<file path="src/rtl/pn_checker_lock_monitor.sv">
// Loss-of-lock window monitor: counts checked bits and errors per WIN-bit
// window and pulses lose_lock when a window closes with >= LOSS_THR errors.
module pn_lock_monitor #(
  parameter int unsigned WIN      = 64,
  parameter int unsigned LOSS_THR = 8
) (
  input  logic clk,
  input  logic rst,
  input  logic clear,
  input  logic bit_valid,
  input  logic bit_err,
  output logic lose_lock
);
  localparam int unsigned CW = $clog2(WIN + 1);

  logic [CW-1:0] win_bits;
  logic [CW-1:0] win_errs;
  logic [CW-1:0] errs_next;

  // The window-closing bit's own error is included in the threshold compare.
  always_comb begin
    errs_next = win_errs + CW'(bit_err);
  end

  always_ff @(posedge clk) begin
    if (rst || clear) begin
      win_bits  <= '0;
      win_errs  <= '0;
      lose_lock <= 1'b0;
    end else begin
      lose_lock <= 1'b0;
      if (bit_valid) begin
        if (32'(win_bits) == WIN - 1) begin
          lose_lock <= (32'(errs_next) >= LOSS_THR);
          win_bits  <= '0;
          win_errs  <= '0;
        end else begin
          win_bits <= win_bits + CW'(1);
          win_errs <= errs_next;
        end
      end
    end
  end
endmodule

</file>
<file path="config.mk">
export PLATFORM = asap7
export DESIGN_NAME = pn_lock_monitor
export DESIGN_NICKNAME = d
export VERILOG_FILES = /design/src/rtl/pn_checker_lock_monitor.sv
export SDC_FILE = /design/constraint.sdc
export NUM_CORES = 1
export LEC_CHECK = 0
export ABC_AREA = 1
export BUFFER_PORTS_ARGS = -buffer_cell BUFx4_ASAP7_75t_R
export CAP_MARGIN = 10
export CORE_MARGIN = 1
export CORE_UTILIZATION = 53
export CORNER = BC
export CTS_CLUSTER_DIAMETER = 25
export CTS_CLUSTER_SIZE = 8
export DETAILED_ROUTE_END_ITERATION = 16
export HOLD_SLACK_MARGIN = 3.0
export PLACE_DENSITY = 0.76
export SLEW_MARGIN = 10
export SYNTH_ARGS = -nofsm -noshare
export SYNTH_HDL_FRONTEND = slang
export SYNTH_SLANG_ARGS = --single-unit
</file>
<file path="constraint.sdc">
# times in ps, capacitances in fF
create_clock -name clk -period 120 [get_ports clk]
set_input_delay 12 -clock clk [delete_from_list [all_inputs] [get_ports clk]]
set_output_delay 12 -clock clk [all_outputs]
set_load 5 [all_outputs]
</file>
==> run metrics, run 1 <==
Final ANT Viol Nets=0; average size of a mapped cell=0.129 sq um; GRT Total Usage=0.0534; core area=22.3 sq um; Layout Cell Area excl Fill=approximately 17 sq um; post-route M2 wirelength=75 um; HPWL Detailed=about 150 um; Die X=between 6 and 7 um; largest net degree at the start of global routing=10; register bit total from synthesis=15; register area share after synthesis=0.342; clock tree buffer depth=2; die area=47.8 sq um; worst hold slack=8.82 ps; DRC=0; CP startpoint=win_bits[2]; max cap viols=0; WP data arrival=between 150 and 200 ps; WL M3=92 um; CTS sink cnt=15; IO Port Bufs=5; simple-gate portion of the synthesized area=0.397; fin crit period=about 140 ps; vias in the first global route=approximately 830; Placed Area=approximately 16 sq um; worst endpoint required time=144 ps; Syn Nets=roughly 100; Max Clock Skew=2.96 ps; HP Start=clear; clock transition at the registers of the reported paths=21 ps; final cell count without fillers=164; worst skew pair latency=32 ps; first-pass GRT wire length=329 um; power per cell area=22,300 nW/um^2; Slew Limit Fails=0; vias per cell=5.08; failing checks=negative setup slack; unrepaired setup endpoints after global routing=true; initial core utilization=0.574; CTS tree=done; Slew @ Worst Pin=40.7 ps; layout cell share with drive strength beyond 1=0.415; Setup TNS=-133 ps; Leakage Power=11.5 nW; Worst setup EP type=flip-flop; Syn. warnings=1; VDD IR-drop max=8.52 mV; count of cell types in the netlist=22; die height=roughly 6.9 um; Worst Hold Class=input pin to flip-flop; crit start category=flip-flop; Final nets=between 100 and 150; GR Overflow Total=0; area grow syn2layout=30.8%; Diodes inserted=0; DRT Wirelength=183 um; critical path peak fanout=4; final worst-path setup slack=-17.6 ps; R2R Path Start=win_bits[2]; clock root buffer=BUFx2; status=complete, but fails checks; Wirelength per Cell=1.12 um; final period utilization=1.15; max_slew headroom=0.873; depth of the CTS H-tree=1; Max Clk Rate=7.27 GHz; largest family of logic cells by synthesized area=simple AND/OR/NAND/NOR gates; final-report hold violation count=0; placed insts=157; RePlAce Congestion=0.484; Synth Instances=just under 100; Setup CP Type=flip-flop to flip-flop; Adder-Cell Fraction of Synth Area=0; final setup violating endpoints=12; synthesized area=12.8 sq um; initial DRC count=21; M4 WL=9 um; Initial DRT Pass Iterations=2; xor/xnor share of the synthesized area=0.0376; post-synthesis compound-gate area fraction=0.158; cts bufs inserted=3; vias=833; IO Count=6; num rows=17
state kept, by name, summed over array words and instances (netlist names):
name       cells
lose_lock      1
win_errs       7
win_bits       7
layout make-up:
cell class / count / area, sq um
clock buffers: 4 / 0.452
fillers: 129 / 5.57
inverters: 14 / 0.744
multi-input cells: 69 / 7.65
flip-flops and latches: 15 / 4.37
well taps: 34 / 0.991
repair buffers: 28 / 2.52
synthesized netlist by cell type:
library cell | number | share of area
XOR2x2 | 3 | 0.038
AO21x2 | 1 | 0.0080
DFFHQNx1 | 15 | 0.34
INVx3 | 4 | 0.023
OAI21x1 | 1 | 0.0091
AND2x4 | 1 | 0.011
AO21x1 | 2 | 0.014
NOR2x2 | 6 | 0.068
NOR2x1 | 11 | 0.075
AOI211x1 | 2 | 0.027
OR4x1 | 2 | 0.016
NOR3x1 | 2 | 0.025
INVx1 | 9 | 0.031
OR2x2 | 2 | 0.014
INVx2 | 1 | 0.0046
NAND2x2 | 2 | 0.023
AND3x1 | 4 | 0.027
NAND3x1 | 1 | 0.013
OR2x4 | 1 | 0.0091
BUFx3 | 1 | 0.0068
NAND2x1 | 17 | 0.12
AOI21x1 | 11 | 0.10
final timing paths:
kind | endpoint | slack [ps] | depth (start not counted)
setup reg to reg | win_errs[4] | -18 | 6
hold / removal | win_bits[3] | 9 | 3
setup / recovery | win_errs[4] | -18 | 6
hold reg to reg | win_bits[5] | 48 | 2
per-layer routing:
metal | vias up | share of wire | GRT usage
M3 | 25 | 0.50 | 0.107
M1 | 373 | - | -
M4 | 5 | 0.049 | 0.0154
M7 | - | 0 | 0
M6 | 0 | 0 | 0
M2 | 430 | 0.41 | 0.110
M5 | 0 | 0.027 | 0.0280
critical path, stage by stage, from the launching register on:
cell      delay (ps)
DFFHQNx1          50
NOR2x2            15
NAND2x2           12
NOR2x1            11
AOI21x1           20
NAND2x1           10
AOI21x1            9
cell usage in the layout (no fill, tap or decap):
cell type,instances
INVx1,9
NAND3x1,1
NAND2x1,16
NOR2x1,11
BUFx2,3
OR2x2,2
NAND2x2,3
XOR2x2,3
BUFx12,1
OAI21x1,1
DFFHQNx1,15
AO21x2,1
BUFx3,23
INVx2,1
AOI211x1,2
AO21x1,2
AND2x4,1
OR2x4,1
BUFx4,5
AND3x1,4
NOR2x2,6
NOR3x1,2
OR4x1,2
INVx3,4
AOI21x1,11
metrics by stage:
stage | setup slack (ps) | util | total power, W
CTS | -18.9 | 0.740 | 0.000374
detailed placement | -20.2 | 0.716 | 0.000226
floorplan | -15.5 | - | 0.000216
global placement | -18.6 | 0.716 | 0.000226
global route | -23.7 | 0.750 | 0.000384
finish | -17.6 | 0.750 | 0.000373
where the power goes:
| group | switching (W) | internal (W) | total (W) |
|---|---|---|---|
| Sequential | 0.00000134 | 0.000189 | 0.000190 |
| Combinational | 0.0000163 | 0.0000133 | 0.0000296 |
| Clock | 0.0000639 | 0.0000898 | 0.000154 |
| Total | 0.0000816 | 0.000292 | 0.000373 |
logic make-up (layout without fill, tap and decap cells):
logic type | Yosys count | after routing
DFF | 15 | 15
buffers and inverters | 15 | 46
AOI/OAI and AO/OA | 17 | 17
and+or+nand+nor | 49 | 49
xor gates and xnor gates | 3 | 3
timing repair:
| action | CTS | global route |
|---|---|---|
| endpoints found under the setup margin | 12 | 14 |
| hold buffers | 0 | 0 |
| setup buffers | 1 | 2 |
| gates resized for setup | 0 | 1 |
| pin swaps | 1 | 3 |
Power figures use the tool's default switching activity.
==> run 2, diff against run 1 <==
--- a/config.mk
+++ b/config.mk
@@ -5,17 +5,16 @@
 export SDC_FILE = /design/constraint.sdc
 export NUM_CORES = 1
 export LEC_CHECK = 0
-export ABC_AREA = 1
+export ABC_AREA = 0
 export BUFFER_PORTS_ARGS = -buffer_cell BUFx4_ASAP7_75t_R
 export CAP_MARGIN = 10
-export CORE_MARGIN = 1
-export CORE_UTILIZATION = 53
+export CORE_UTILIZATION = 52
 export CORNER = BC
 export CTS_CLUSTER_DIAMETER = 25
 export CTS_CLUSTER_SIZE = 8
 export DETAILED_ROUTE_END_ITERATION = 16
 export HOLD_SLACK_MARGIN = 3.0
-export PLACE_DENSITY = 0.76
+export PLACE_DENSITY = 0.75
 export SLEW_MARGIN = 10
 export SYNTH_ARGS = -nofsm -noshare
 export SYNTH_HDL_FRONTEND = slang
==> constraint.sdc (replaced) <==
# times in ps, capacitances in fF
create_clock -name clk -period 120 [get_ports clk]
set_input_delay 12 -clock clk [delete_from_list [all_inputs] [get_ports clk]]
set_output_delay 12 -clock clk [all_outputs]
set_load 2 [all_outputs]
==> run 2 against run 1 <==
Against the previous run: the flow still finishes with violations (negative setup slack); area after synthesis down 9.9%; count of clock-buffer cells in the layout unchanged; clock power about the same; register-to-register slack worse by 18 ps; critical path depth down 2; global-route usage up 0.88 points; hold slack better by 0.58 ps; die area down 5.8%; synthesized cell count down 12%; largest cell class unchanged.
==> run metrics, run 2 <==
Max Clk Rate=~6.4 GHz; clock transition at the registers of the reported paths=22 ps; GRT Total Usage=0.0622; CTS sink cnt=15; first-pass GRT wire length=347 um; Layout Cell Area excl Fill=15.8 sq um; Worst Hold Class=input pin to flip-flop; Syn Nets=92; cts bufs inserted=3; simple-gate portion of the synthesized area=0.370; layout cell share with drive strength beyond 1=0.496; worst skew pair latency=33 ps; IO Count=6; depth of the CTS H-tree=1; slowest CP cell=DFFHQNx1; crit start category=flip-flop; WP data arrival=187 ps; max cap viols=0; vias per cell=5.76; cts repair resizes=0; worst endpoint required time=about 150 ps; initial core utilization=0.541; commonest non-fill, non-tap cell in the layout=BUFx3; die height=6.71 um; most frequent cell after synthesis=DFFHQNx1; core area=roughly 21 sq um; worst hold slack=9.41 ps; area grow syn2layout=36.9%; clock tree buffer depth=2; register bit total from synthesis=15; largest net degree at the start of global routing=11; VDD IR-drop max=10.7 mV; die area=45.0 sq um; Setup TNS=-290 ps; status=complete, but fails checks; post-synthesis compound-gate area fraction=0.149; WL M3=96 um; final period utilization=1.29; most frequent cells in the layout=BUFx3 (22), DFFHQNx1 (14), AND3x1 (9), INVx1 (8), NOR2x1 (6); max_slew headroom=0.839; HPWL Detailed=161 um; top cells by count, synth=DFFHQNx1 (15), AND3x1 (9), INVx1 (9), NOR2x1 (6), OA21x2 (5); Wirelength per Cell=1.30 um; Adder-Cell Fraction of Synth Area=0; utilization after layout=0.741; DRT Wirelength=199 um; Synth area leaders=DFFHQNx1 (38%), AND3x1 (6.8%), NOR2x1 (4.6%), OA21x2 (4.4%), OR5x1 (4.0%); Final nets=roughly 130; Slew @ Worst Pin=51.4 ps; Setup WS pre-CTS=-39.0 ps; final setup violating endpoints=12; register area share after synthesis=0.379; DRC=0; Worst setup EP type=flip-flop; xor/xnor share of the synthesized area=0.0417; power per cell area=approximately 24,000 nW/um^2; crit-path max cell delay=41 ps; failing checks=negative setup slack; Die X=6.71 um; IO Port Bufs=5; final-report hold violation count=0; biggest regs=win_bits x7, win_errs x7, lose_lock x1; critical path peak fanout=4; synthesized area=11.5 sq um; num rows=17; Syn. warnings=1; post-route M2 wirelength=81 um; average size of a mapped cell=0.133 sq um; Synth top area share=0.379; Placed Area=14.9 sq um; Leakage Power=11.2 nW; CP cell instances=OR4x1, OR4x2, OA21x2, AND2x4; RePlAce Congestion=0.470; Initial DRT Pass Iterations=2; unrepaired setup endpoints after global routing=true; largest family of logic cells by synthesized area=simple AND/OR/NAND/NOR gates; Max Clock Skew=2.70 ps; Synth Instances=87; Synth async-reset ratio=0; Diodes inserted=0; Setup CP Type=flip-flop to flip-flop; CTS tree=done; Final ANT Viol Nets=0; clock root buffer=BUFx2; count of cell types in the netlist=28; M4 WL=around 17 um; Synth area leader=DFFHQNx1; final worst-path setup slack=-35.3 ps; initial DRC count=19; GR Overflow Total=0; vias in the first global route=877; Main synth FF type=DFFHQNx1; Slew Limit Fails=0; fin crit period=155 ps; vias=882
[run 2: cell families (layout without fill, tap and decap cells)]
logic type | Yosys count | in the layout
simple gates | 43 | 43
compound gates | 13 | 13
flops | 15 | 15
xor+xnor | 3 | 3
buf+inv | 13 | 45
[run 2: where the power goes]
group          internal [W]  total (W)  switching, W
registers          0.000189   0.000190    0.00000112
clock network     0.0000898   0.000155     0.0000649
logic             0.0000230  0.0000419     0.0000189
[run 2: final timing paths]
check	from	to	slack (ps)	depth (start not counted)
worst max-delay path	win_bits[3]	win_errs[2]	-35	4
worst min-delay path	bit_valid	win_bits[0]	9	3
worst max register to register	win_bits[3]	win_errs[2]	-35	4
worst min register to register	win_errs[6]	win_errs[6]	57	2
[run 2: final cells by class]
type / count / area [sq um]
repair buffers: 31 / 3.02
inverters: 10 / 0.467
well taps: 34 / 0.991
clock buffers: 4 / 0.452
multi-input cells: 59 / 6.47
flip-flops and latches: 15 / 4.39
fillers: 104 / 5.53
[run 2: stage by stage]
step,instances,power [W]
2_1_floorplan,87,0.000218
3_3_place_gp,145,0.000236
3_5_place_dp,145,0.000237
4_1_cts,151,0.000386
5_1_grt,153,0.000394
6_report,153,0.000387
[run 2: timing repair]
item,4_1_cts,5_1_grt
setup endpoints to repair,13,13
pin swaps,17,7
hold buffers,0,0
setup buffers,4,3
[run 2: worst max-delay path: cells and delay by family (launching register included)]
family	cells	cell delay (ps)
AOI/OAI and AO/OA	1	23
and+or+nand+nor	3	89
DFF	1	41
[run 2: routing by layer]
layer | share of wire | track usage
M7 | 0 | 0
M6 | 0 | 0
M5 | 0.020 | 0.0209
M4 | 0.085 | 0.0224
M3 | 0.48 | 0.120
M2 | 0.41 | 0.142
==> run 3, diff against run 2 <==
--- a/config.mk
+++ b/config.mk
@@ -8,13 +8,15 @@
 export ABC_AREA = 0
 export BUFFER_PORTS_ARGS = -buffer_cell BUFx4_ASAP7_75t_R
 export CAP_MARGIN = 10
-export CORE_UTILIZATION = 52
+export CELL_PAD_IN_SITES_DETAIL_PLACEMENT = 0
+export CELL_PAD_IN_SITES_GLOBAL_PLACEMENT = 2
+export CORE_UTILIZATION = 35
 export CORNER = BC
 export CTS_CLUSTER_DIAMETER = 25
 export CTS_CLUSTER_SIZE = 8
 export DETAILED_ROUTE_END_ITERATION = 16
 export HOLD_SLACK_MARGIN = 3.0
-export PLACE_DENSITY = 0.75
+export PLACE_DENSITY_LB_ADDON = 0.1
 export SLEW_MARGIN = 10
 export SYNTH_ARGS = -nofsm -noshare
 export SYNTH_HDL_FRONTEND = slang
==> run 3 against run 2 <==
Against the previous run: clock skew increased by 0.38 ps; die area increased by 33%; first-iteration DRC count increased by 26%; highest routed layer unchanged; register-to-register slack got worse by 2 ps; largest power group unchanged; the flow still finishes with violations (negative setup slack); critical path type unchanged; non-clock buffer count increased by 3.
==> run metrics, run 3 (synthesis results as in run 2) <==
cts repair resizes=0; FF-to-FF setup slack=-37 ps; largest net degree at the start of global routing=10; final setup violating endpoints=13; r2r endpoint=lose_lock; Slew Limit Fails=0; power per cell area=24,000 nW/um^2; CTS tree=done; Final ANT Viol Nets=0; worst skew pair latency=33 ps; Int Power=0.000299 W; GRT Total Usage=0.0460; CTS sink cnt=15; fin crit period=157 ps; DRC=0; Initial DRT Pass Iterations=2; biggest regs=win_bits x7, win_errs x7, lose_lock x1; initial DRC count=24; HPWL Detailed=between 150 and 200 um; Final nets=128; Diodes inserted=0; area grow syn2layout=39.2%; hold worst-path end=win_errs[5]; M4 WL=9 um; layout cell share with drive strength beyond 1=0.508; Max Clk Rate=6.37 GHz; Worst Hold Class=input pin to flip-flop; die area=59.9 sq um; # hold bufs at CTS=0; Setup CP Type=flip-flop to flip-flop; sequential power share=0.493; num rows=20; utilization after layout=0.524; Sw Ratio=0.223; Wirelength per Cell=around 1.3 um; vias=890; clock share of power=0.405; depth of the CTS H-tree=1; IO Count=6; Psw=roughly 0.000086 W; clock root buffer=BUFx2; RePlAce Congestion=around 0.46; Worst setup EP type=flip-flop; final worst-path setup slack=-36.9 ps; worst endpoint required time=145 ps; clock tree buffer depth=2; unrepaired setup endpoints after global routing=true; FF-to-FF path depth=4; critical path peak fanout=4; post-route M2 wirelength=94 um; Leakage Power=between 10 and 15 nW; final period utilization=1.31; status=complete, but fails checks; Max Clock Skew=3.08 ps; final-report hold violation count=0; Slew @ Worst Pin=approximately 42 ps; first-pass GRT wire length=between 300 and 400 um; combinational fraction of design power=0.102; Setup TNS=-274 ps; initial core utilization=0.377; failing checks=negative setup slack; HP Start=bit_valid; WP data arrival=182 ps; max_slew headroom=0.869; die height=between 7 and 8 um; vias per cell=5.49; crit start category=flip-flop; DRT Wirelength=203 um; IO Port Bufs=5; VDD IR-drop max=12.0 mV; Power, Total=0.000386 W; core area=30.6 sq um; CP startpoint=win_bits[4]; Die X=a little under 8 um; max cap viols=0; commonest non-fill, non-tap cell in the layout=BUFx3; WL M3=96 um; clock transition at the registers of the reported paths=23 ps; most frequent cells in the layout=BUFx3 (28), DFFHQNx1 (14), AND3x1 (9), INVx1 (8), NOR2x1 (6); cts bufs inserted=3; R2R Path Start=win_bits[4]; vias in the first global route=817; Hold Path Cell Cnt=3; GR Overflow Total=0
-- run 3: cell types whose count changed in the layout (fill, tap and decap cells not counted) --
cell,previous run,this run
BUFx3,22,28
BUFx6f,4,1
-- run 3: metal layers --
| metal | vias up | track usage | share of wire |
|---|---|---|---|
| M1 | 385 | - | - |
| M2 | 472 | 0.115 | 0.46 |
| M3 | 28 | 0.0804 | 0.47 |
| M4 | 5 | 0.0161 | 0.044 |
| M5 | 0 | 0.0143 | 0.015 |
| M6 | 0 | 0 | 0 |
| M7 | - | 0 | 0 |
-- run 3: area by class of cell --
| cell class | instances | area (sq um) |
|---|---|---|
| fillers | 167 | 14.6 |
| multi-input cells | 59 | 6.47 |
| flip-flops and latches | 15 | 4.39 |
| repair buffers | 34 | 3.11 |
| well taps | 40 | 1.17 |
| inverters | 10 | 0.467 |
| clock buffers | 4 | 0.452 |
-- run 3: worst max-delay path by stage --
stage	to	depth (start not counted)	slack, ps
6_report	lose_lock	4	-37
5_1_grt	lose_lock	4	-39
4_1_cts	lose_lock	4	-35
3_5_place_dp	lose_lock	4	-38
3_3_place_gp	lose_lock	4	-38
2_1_floorplan	lose_lock	4	-41
-- run 3: critical path: stages, from the launching register on --
cell,delay (ps)
DFFHQNx1,41
OR4x1,36
OR4x2,38
NOR2x1,9
AND4x2,25
-- run 3: power groups by stage --
stage                     Combinational (W)  Clock, W  Sequential, W
after floorplan                   0.0000201         0       0.000198
after global placement            0.0000364         0       0.000198
after detailed placement          0.0000364         0       0.000198
after CTS                         0.0000375  0.000159       0.000190
after global routing              0.0000409  0.000165       0.000190
final                             0.0000392  0.000156       0.000190
-- run 3: timing repair --
action | 4_1_cts | 5_1_grt
endpoints found under the setup margin | 13 | 13
setup buffers | 2 | 5
pin swaps | 7 | 5
endpoints found under the hold margin | 0 | 0
-- run 3: through the flow --
stage,std cells,hold WS (ps),setup slack [ps],instance area (sq um)
6_report,162,11.6,-36.9,16.1
5_1_grt,162,11.2,-38.6,16.1
4_1_cts,158,10.9,-35.0,15.7
3_5_place_dp,152,45.7,-38.5,15.1
3_3_place_gp,152,45.2,-37.6,15.1
2_1_floorplan,87,32.1,-41.2,11.6
